<file path="src/rtl/ecc_scrub_controller.sv">
// ECC scrubber: sweeps every memory word, rewrites single-bit-corrected codewords
// and counts corrected and uncorrectable words.

module one_hot_encoder #(
  parameter int in_bit_width  = 7,
  parameter int out_bit_width = 128
) (
  input  logic [in_bit_width-1:0]  in_i,
  output logic [out_bit_width-1:0] out_o
);

  function automatic logic [out_bit_width-1:0] decode_f(input logic [in_bit_width-1:0] sel);
    logic [out_bit_width-1:0] res;
    res = out_bit_width'(1'b1) << sel;
    return res;
  endfunction

  assign out_o = decode_f(in_i);

endmodule

module ecc_scrub_controller #(
  parameter int syn_width  = 7,
  parameter int cw_width   = 32'd1 << syn_width,
  parameter int addr_width = 10,
  parameter int cnt_width  = 16
) (
  input  logic                  clk,
  input  logic                  rst_n,
  input  logic                  start,
  output logic                  busy,
  output logic                  done,
  output logic                  mem_req,
  output logic                  mem_we,
  output logic [addr_width-1:0] mem_addr,
  output logic [cw_width-1:0]   mem_wdata,
  input  logic                  mem_gnt,
  input  logic                  mem_rvalid,
  input  logic [cw_width-1:0]   mem_rdata,
  input  logic [syn_width-1:0]  syn_in,
  input  logic                  ded_in,
  output logic [cnt_width-1:0]  corr_cnt,
  output logic [cnt_width-1:0]  unc_cnt,
  output logic [addr_width-1:0] unc_addr
);

  typedef enum logic [2:0] {
    IDLE    = 3'd0,
    RD_REQ  = 3'd1,
    RD_WAIT = 3'd2,
    WR_REQ  = 3'd3,
    NEXT    = 3'd4,
    DONE    = 3'd5
  } state_e;

  state_e                state_q, state_d;
  logic [addr_width-1:0] addr_q, addr_d;
  logic [cw_width-1:0]   wdata_q, wdata_d;
  logic [cnt_width-1:0]  corr_q, corr_d;
  logic [cnt_width-1:0]  unc_q, unc_d;
  logic [addr_width-1:0] unc_addr_q, unc_addr_d;
  logic                  busy_q, busy_d;
  logic                  done_q, done_d;
  logic                  req_q, req_d;
  logic                  we_q, we_d;
  logic [cw_width-1:0]   flip_mask;

  function automatic logic [cnt_width-1:0] sat_inc_f(input logic [cnt_width-1:0] v);
    if (v == {cnt_width{1'b1}}) begin
      return v;
    end else begin
      return v + cnt_width'(1'b1);
    end
  endfunction

  one_hot_encoder #(
    .in_bit_width (syn_width),
    .out_bit_width(cw_width)
  ) u_flip_mask (
    .in_i (syn_in),
    .out_o(flip_mask)
  );

  // Next-state, address, capture and counter update logic.
  always_comb begin
    state_d    = state_q;
    addr_d     = addr_q;
    wdata_d    = wdata_q;
    corr_d     = corr_q;
    unc_d      = unc_q;
    unc_addr_d = unc_addr_q;
    case (state_q)
      IDLE: begin
        if (start) begin
          state_d = RD_REQ;
          addr_d  = '0;
          corr_d  = '0;
          unc_d   = '0;
        end else begin
          state_d = IDLE;
        end
      end
      RD_REQ: begin
        if (mem_gnt) begin
          state_d = RD_WAIT;
        end else begin
          state_d = RD_REQ;
        end
      end
      RD_WAIT: begin
        if (mem_rvalid) begin
          // A double error overrides whatever the syndrome says.
          if (ded_in) begin
            unc_d      = sat_inc_f(unc_q);
            unc_addr_d = addr_q;
            state_d    = NEXT;
          end else if (syn_in != {syn_width{1'b0}}) begin
            corr_d  = sat_inc_f(corr_q);
            wdata_d = mem_rdata ^ flip_mask;
            state_d = WR_REQ;
          end else begin
            state_d = NEXT;
          end
        end else begin
          state_d = RD_WAIT;
        end
      end
      WR_REQ: begin
        if (mem_gnt) begin
          state_d = NEXT;
        end else begin
          state_d = WR_REQ;
        end
      end
      NEXT: begin
        if (addr_q == {addr_width{1'b1}}) begin
          state_d = DONE;
        end else begin
          addr_d  = addr_q + addr_width'(1'b1);
          state_d = RD_REQ;
        end
      end
      DONE: begin
        state_d = IDLE;
      end
      default: begin
        state_d = IDLE;
      end
    endcase
  end

  // Output flags decoded from the upcoming state so they leave flops.
  always_comb begin
    busy_d = (state_d == RD_REQ) || (state_d == RD_WAIT) ||
             (state_d == WR_REQ) || (state_d == NEXT);
    done_d = (state_d == DONE);
    req_d  = (state_d == RD_REQ) || (state_d == WR_REQ);
    we_d   = (state_d == WR_REQ);
  end

  // State and datapath registers.
  always_ff @(posedge clk or negedge rst_n) begin
    if (!rst_n) begin
      state_q    <= IDLE;
      addr_q     <= '0;
      wdata_q    <= '0;
      corr_q     <= '0;
      unc_q      <= '0;
      unc_addr_q <= '0;
      busy_q     <= 1'b0;
      done_q     <= 1'b0;
      req_q      <= 1'b0;
      we_q       <= 1'b0;
    end else begin
      state_q    <= state_d;
      addr_q     <= addr_d;
      wdata_q    <= wdata_d;
      corr_q     <= corr_d;
      unc_q      <= unc_d;
      unc_addr_q <= unc_addr_d;
      busy_q     <= busy_d;
      done_q     <= done_d;
      req_q      <= req_d;
      we_q       <= we_d;
    end
  end

  assign busy      = busy_q;
  assign done      = done_q;
  assign mem_req   = req_q;
  assign mem_we    = we_q;
  assign mem_addr  = addr_q;
  assign mem_wdata = wdata_q;
  assign corr_cnt  = corr_q;
  assign unc_cnt   = unc_q;
  assign unc_addr  = unc_addr_q;

endmodule

</file>
<file path="config.mk">
export PLATFORM = asap7
export DESIGN_NAME = ecc_scrub_controller
export DESIGN_NICKNAME = d
export VERILOG_FILES = /design/src/rtl/ecc_scrub_controller.sv
export SDC_FILE = /design/constraint.sdc
export NUM_CORES = 1
export LEC_CHECK = 0
export BUFFER_PORTS_ARGS = -buffer_cell BUFx2_ASAP7_75t_R
export CORE_MARGIN = 1.5
export CORE_UTILIZATION = 37
export CORNER = BC
export CTS_CLUSTER_DIAMETER = 5
export CTS_CLUSTER_SIZE = 12
export DETAILED_ROUTE_END_ITERATION = 7
export HOLD_SLACK_MARGIN = 8.0
export SLEW_MARGIN = 40
export SYNTH_ARGS = -nofsm -noshare
export SYNTH_HDL_FRONTEND = slang
export SYNTH_SLANG_ARGS = --single-unit
export TNS_END_PERCENT = 20
</file>
<file path="constraint.sdc">
# times in ps, capacitances in fF
create_clock -name clk -period 310 [get_ports clk]
set_input_delay 0 -clock clk [delete_from_list [all_inputs] [get_ports clk]]
set_output_delay 0 -clock clk [all_outputs]
set_load 0.5 [all_outputs]
</file>
==> results of run 1 <==
[final timing paths]
check,slack [ps],start,cells after the start,to
min in group asynchronous,11,rst_n,5,corr_cnt[5]$_DFFE_PN0P_
hold / removal,11,syn_in[3],5,busy$_DFF_PN0_
hold reg to reg,41,unc_cnt[12]$_DFFE_PN0P_,1,unc_cnt[12]$_DFFE_PN0P_
setup / recovery,32,corr_cnt[1]$_DFFE_PN0P_,6,corr_cnt[15]$_DFFE_PN0P_
setup reg to reg,32,corr_cnt[1]$_DFFE_PN0P_,6,corr_cnt[15]$_DFFE_PN0P_
max in group asynchronous,171,rst_n,7,mem_wdata[111]$_DFFE_PN0P_
[power groups by stage]
stage	Clock [mW]	Sequential (mW)	Combinational (mW)
after floorplan	0	1.53	1.43
after global placement	0	1.56	2.03
after detailed placement	0	1.56	2.04
after CTS	1.03	1.54	2.39
after global routing	1.06	1.56	2.62
final	1.02	1.54	2.50
[registers in the layout, summed over array words and instances (netlist names)]
signal and cells:
mem_we 1, mem_wdata 128, busy 1, state_q 3, unc_cnt 16, unc_addr 10
corr_cnt 16, done 1, mem_req 1, mem_addr 10
[synth_stat cells, types with 7 or more instances]
master       count
AND2x2          14
AND3x1          75
AND4x1          16
AND5x1          11
AO21x1         146
AOI21x1         16
BUFx2           92
BUFx3            7
DFFASRHQNx1    187
INVx1          217
NAND2x1         70
NOR2x1           9
OA211x2         26
OA21x2         141
OAI21x1         20
OAI22x1         25
OR2x2           15
OR3x1           58
OR4x1           27
XNOR2x2         45
XOR2x2          59
[critical path: stages, from the launching register on]
cell	delay, ps
DFFASRHQNx1	56
OR5x1	54
OR3x2	37
OA21x2	36
NAND3x2	50
OAI22x1	15
BUFx2	17
[stage by stage]
step | area, um^2 | setup WS [ps] | std cells | power, mW | util, %
2_1_floorplan | 180.4 | 77.02 | 1482 | 2.958 | -
3_3_place_gp | 203.3 | 53.95 | 1885 | 3.587 | 44.23
3_5_place_dp | 203.6 | 50.76 | 1886 | 3.602 | 44.30
4_1_cts | 239.0 | 46.43 | 2301 | 4.955 | 52.00
5_1_grt | 251.2 | 24.13 | 2465 | 5.234 | 54.65
6_report | 251.2 | 31.71 | 2465 | 5.057 | 54.65
[cells by family (layout without fill, tap and decap cells)]
logic type	after synthesis	after routing	share of synthesized area, %
AO/OA/AOI/OAI	379	379	22.64
buffers and inverters	318	1143	9.978
AND/OR/NAND/NOR	307	307	16.53
flip-flops	187	187	41.15
XOR/XNOR	104	104	9.682
other	1	187	0.02539
[layer usage]
metal  global-route usage [%]  part of all wire [%]  vias to the layer above
M1                          -                     -                     6100
M2                      22.44                    34                     8832
M3                      20.78                    49                     1153
M4                      6.212                    14                      210
M5                      2.651                   3.5                        0
M6                          0                     0                        0
M7                          0                     0                        -
[layout make-up]
type                    count  area (um^2)  area share [%]
clock buffers              24        6.561           2.612
clock inverters             7       0.8311          0.3309
inverters                 217        9.492           3.779
multi-input cells         790        84.17           33.51
flip-flops and latches    187        70.89           28.22
well taps                 158        4.607           1.834
tie cells                 187        8.179           3.257
repair buffers            895        66.44           26.45
==> results.sh, run 1 <==
export IMPL_status="completed"
export IMPL_antenna_violating_nets_left=0
export IMPL_post_route_cells_drive_above_1_share_pct=53.45
export IMPL_floorplan_die_width_um=24.58
export IMPL_final_setup_skew_ps=5.643
export IMPL_dr_pass1_iters=4
export IMPL_vdd_drop_max_mv=9.724
export IMPL_drt_wl_total_mm=5.556
export IMPL_comb_power_share_pct=49.4
export IMPL_postSynthCellCount=1296
export IMPL_antenna_diode_count=0
export IMPL_report_final_slew_viol_count=0
export IMPL_postCtsSetupRepairBufs=0
export IMPL_maxCapViolCount=0
export IMPL_yosys_area_top_type_share_pct=41.15
export IMPL_ys_seq_elements=187
export IMPL_grt_pass1_vias=14222
export IMPL_maxSlewHeadroom_pct=46.83
export IMPL_clock_sink_count=187
export IMPL_hold_path_class="input port to flip-flop"
export IMPL_num_vias=16295
export IMPL_post_route_period_util_pct=89.77
export IMPL_power_share_sequential_pct=30.5
export IMPL_place_hpwl_mm=3.823
export IMPL_worst_ep_arrival_time_ps=338
export IMPL_wl_m2_mm=1.876
export IMPL_cp_data_required_time_ps=370
export IMPL_netSwitchingFraction_pct=31.10
export IMPL_most_common_layout_cells="872 x BUFx2, 217 x INVx1, 187 x DFFASRHQNx1, 187 x TIEHIx1, 146 x AO21x1"
export IMPL_dr_wl_m3_mm=2.701
export IMPL_detail_route_drc_violations=0
export IMPL_fmaxAchievable_mhz=3593
export IMPL_synth_async_sr_flop_share_pct=100.0
export IMPL_cts_tree="built"
export IMPL_tightestPinTransition_ps=170.1
export IMPL_p_per_area_nw_per_um2=20130
export IMPL_io_buffers=324
export IMPL_syn_area_um2=172.3
export IMPL_worst_setup_path_type="flip-flop to flip-flop"
export IMPL_syn2layout_area_growth_pct=45.79
export IMPL_layout_commonest_cell="BUFx2"
export IMPL_yosysUniqueCellTypes=34
export IMPL_post_synth_top_area_cell="DFFASRHQNx1"
export IMPL_fp_coreArea_um2=459.6
export IMPL_initial_core_util_pct=37.49
export IMPL_grt_pass1_wl_mm=8.016
export IMPL_ctsRootBufferMaster="BUFx8"
export IMPL_cts_repair_resized=0
export IMPL_total_die_area_um2=604.1
export IMPL_core_rowCount=79
export IMPL_cts_buffers=17
export IMPL_num_fill_cells=2377
export IMPL_net_switching_power_mw=1.573
export IMPL_dominantRegCellSynth="DFFASRHQNx1"
export IMPL_drt_vias_per_instance=6.611
export IMPL_gp_congestion=0.5623
export IMPL_critPathMaxFanout=17
export IMPL_cts_max_path_buffers=2
export IMPL_synth_area_top_cells="DFFASRHQNx1 41%, OA21x2 8.4%, AO21x1 7.4%, INVx1 5.5%, XOR2x2 5.5%"
export IMPL_hold_slack_ps=11.12
export IMPL_setup_violations_final=0
export IMPL_pwr_share_clk_pct=20.1
export IMPL_final_net_count=2436
export IMPL_final_hold_violations=0
export IMPL_setup_tns_ps=0
export IMPL_clk_latency_ps=63
export IMPL_yosysWarnings=1
export IMPL_grt_max_degree=88
export IMPL_synth_seq_area_share_pct=41.15
export IMPL_power_leakage_nw=135.4
export IMPL_internal_power_mw=3.484
export IMPL_final_period_minus_worst_setup_slack_ps=278.3
export IMPL_die_height_um=24.58
export IMPL_critical_path_startpoint_type="flip-flop"
export IMPL_io_pins=325
export IMPL_grt_overflow_total=0
export IMPL_grt_setup_unrepaired="no"
export IMPL_global_routing_usage_summed_across_all_routing_layers_pct=10.59
export IMPL_detail_route_iter0_violations=338
export IMPL_routed_wl_m4_um=785
export IMPL_cts_hold_buf=384
export IMPL_worstSetupEndpointType="flip-flop"
export IMPL_post_drt_wl_per_cell_um=2.254
export IMPL_mean_instance_size_in_the_synthesized_netlist_um2=0.1329
export IMPL_h_tree_depth=4
export IMPL_clkSlewWorstSetupHoldPaths_ps=11
Note: power is estimated with default switching activity, not from simulation.
==> run 2, diff against run 1 <==
Settings changed: CELL_PAD_IN_SITES_DETAIL_PLACEMENT set to 1, CELL_PAD_IN_SITES_GLOBAL_PLACEMENT set to 1, PLACE_DENSITY_LB_ADDON set to 0.1.
==> run 2 against run 1 <==
  * Critical path depth down 1
  * First-iteration DRC count down 38%
  * Sequential power about the same
  * Flip-flop and latch count unchanged
  * Fmax up 2.1%
  * Sequential share of layout area about the same
  * Clock power up 4%
  * Count of clock-buffer cells in the layout up 3
  * Via count up 1.8%
  * Global-route usage up 1.3 points
  * Critical path type unchanged
  * Largest power group unchanged
==> results.sh, run 2 (synthesized netlist as in run 1, its figures left out) <==
export IMPL_syn2layout_area_growth_pct=45.68
export IMPL_status="completed"
export IMPL_grt_setup_unrepaired="no"
export IMPL_detail_route_drc_violations=0
export IMPL_fp_coreArea_um2=459.6
export IMPL_setup_violations_final=0
export IMPL_final_net_count=2433
export IMPL_post_route_period_util_pct=87.93
export IMPL_post_route_cells_drive_above_1_share_pct=53.37
export IMPL_place_hpwl_mm=4.053
export IMPL_post_drt_wl_per_cell_um=2.540
export IMPL_clk_latency_ps=63
export IMPL_dr_pass1_iters=4
export IMPL_final_setup_skew_ps=5.020
export IMPL_max_stage_delay_ps=57
export IMPL_rr_endpoint="corr_cnt[2]$_DFFE_PN0P_"
export IMPL_final_period_minus_worst_setup_slack_ps=272.6
export IMPL_cts_repair_resized=0
export IMPL_worst_ep_arrival_time_ps=325
export IMPL_num_vias=16591
export IMPL_power_leakage_nw=135.7
export IMPL_critPathMaxFanout=17
export IMPL_preCtsSetupSlack_ps=46.22
export IMPL_cts_max_path_buffers=2
export IMPL_antenna_violating_nets_left=0
export IMPL_clock_sink_count=187
export IMPL_io_pins=325
export IMPL_worstSetupPathDepth=5
export IMPL_cts_tree="built"
export IMPL_vdd_drop_max_mv=10.87
export IMPL_gp_congestion=0.5584
export IMPL_p_per_area_nw_per_um2=20420
export IMPL_critical_path_capture_point="corr_cnt[2]$_DFFE_PN0P_"
export IMPL_final_hold_violations=0
export IMPL_floorplan_die_width_um=24.58
export IMPL_antenna_diode_count=0
export IMPL_io_buffers=324
export IMPL_grt_overflow_total=0
export IMPL_ff2ff_path_depth=5
export IMPL_cp_data_required_time_ps=362
export IMPL_cp_cell_sequence="OR5x1, OR3x2, OA21x2, NAND3x2, OAI22x1"
export IMPL_critical_path_startpoint_type="flip-flop"
export IMPL_ctsRootBufferMaster="BUFx8"
export IMPL_clkSlewWorstSetupHoldPaths_ps=11
export IMPL_postCtsSetupRepairBufs=0
export IMPL_number_of_flip_flops_in_the_largest_register=128
export IMPL_maxCapViolCount=0
export IMPL_grt_pass1_wl_mm=8.915
export IMPL_maxSlewHeadroom_pct=51.74
export IMPL_core_rowCount=79
export IMPL_tightestPinTransition_ps=154.4
export IMPL_crit_slowest_cell="DFFASRHQNx1"
export IMPL_setup_tns_ps=0
export IMPL_hold_path_class="input port to async pin"
export IMPL_finalCoreUtilization_pct=54.61
export IMPL_detail_route_iter0_violations=208
export IMPL_crit_start="corr_cnt[1]$_DFFE_PN0P_"
export IMPL_fmaxAchievable_mhz=3669
export IMPL_die_height_um=24.58
export IMPL_drt_vias_per_instance=6.742
export IMPL_crit_buf_inv=0
export IMPL_global_routing_usage_summed_across_all_routing_layers_pct=11.89
export IMPL_total_die_area_um2=604.1
export IMPL_layout_commonest_cell="BUFx2"
export IMPL_layout_setup_ws_ps=37.42
export IMPL_worst_setup_path_type="flip-flop to flip-flop"
export IMPL_critical_path_reg2reg_startpoint="corr_cnt[1]$_DFFE_PN0P_"
export IMPL_grt_max_degree=97
export IMPL_crit_family="simple AND/OR/NAND/NOR gates"
export IMPL_grt_pass1_vias=15108
export IMPL_most_common_layout_cells="867 x BUFx2, 217 x INVx1, 187 x DFFASRHQNx1, 187 x TIEHIx1, 146 x AO21x1"
export IMPL_initial_core_util_pct=37.49
export IMPL_report_final_slew_viol_count=0
export IMPL_drt_wl_total_mm=6.252
export IMPL_worst_r2r_setup_slack_ps=37
export IMPL_cts_buffers=17
export IMPL_h_tree_depth=4
export IMPL_worstSetupEndpointType="flip-flop"
-- run 2: cell types whose count changed in the layout (fill, tap and decap cells not counted) --
cell and change:
INVx5 -2, BUFx2 -5, INVx4 -1, BUFx12 +2, BUFx16f -1, BUFx6f +2, CKINVDCx5p33 -1, BUFx8 +2
-- run 2: worst reg2reg max path, stage delays in order, from the launching register on --
cell and delay, ps:
DFFASRHQNx1 57, OR5x1 54, OR3x2 38, OA21x2 38, NAND3x2 52, OAI22x1 24
-- run 2: layout make-up --
type	instances	area, um^2
fillers	3550	208.6
multi-input cells	790	84.17
flip-flops and latches	187	70.89
repair buffers	892	66.12
inverters	217	9.492
tie cells	187	8.179
clock buffers	27	7.305
well taps	158	4.607
clock inverters	3	0.2187
-- run 2: worst min-delay path by stage --
stage / slack, ps / end / from / depth (start not counted)
4_1_cts: -32 / mem_wdata[50]$_DFFE_PN0P_ / mem_rdata[50] / 3
2_1_floorplan: -17 / busy$_DFF_PN0_ / rst_n / 0
6_report: 9 / state_q[2]$_DFF_PN0_ / rst_n / 6
5_1_grt: 8 / state_q[2]$_DFF_PN0_ / mem_gnt / 7
3_3_place_gp: 23 / mem_wdata[0]$_DFFE_PN0P_ / mem_rdata[0] / 3
3_5_place_dp: 23 / mem_wdata[0]$_DFFE_PN0P_ / mem_rdata[0] / 3
-- run 2: what timing repair did --
| action | 4_1_cts | 5_1_grt |
|---|---|---|
| hold endpoints to repair | 326 | 105 |
| endpoints found under the setup margin | 0 | 0 |
| hold buffers | 385 | 159 |
-- run 2: layer usage --
metal / wire [um] / up-vias / global-route usage (%)
M1: - / 6093 / -
M4: 637 / 246 / 4.465
M3: 3209 / 1056 / 25.21
M2: 2158 / 9196 / 24.72
M6: 0 / 0 / 0
M7: 0 / - / 0
M5: 247 / 0 / 3.537
-- run 2: stage by stage --
step,cell area (um^2),hold WS [ps],total power [mW],instances
floorplan,180.4,-16.90,2.958,1482
global placement,203.5,22.71,3.606,1886
detailed placement,203.5,23.02,3.625,1886
CTS,239.1,-31.67,5.014,2301
global route,251.0,8.234,5.303,2461
finish,251.0,9.136,5.125,2461
-- run 2: power by group --
group | total, mW | leakage (nW) | switching, mW | internal [mW]
Clock | 1.06 | 7.39 | 0.384 | 0.675
Sequential | 1.54 | 21.6 | 0.139 | 1.40
Combinational | 2.53 | 107 | 1.06 | 1.46
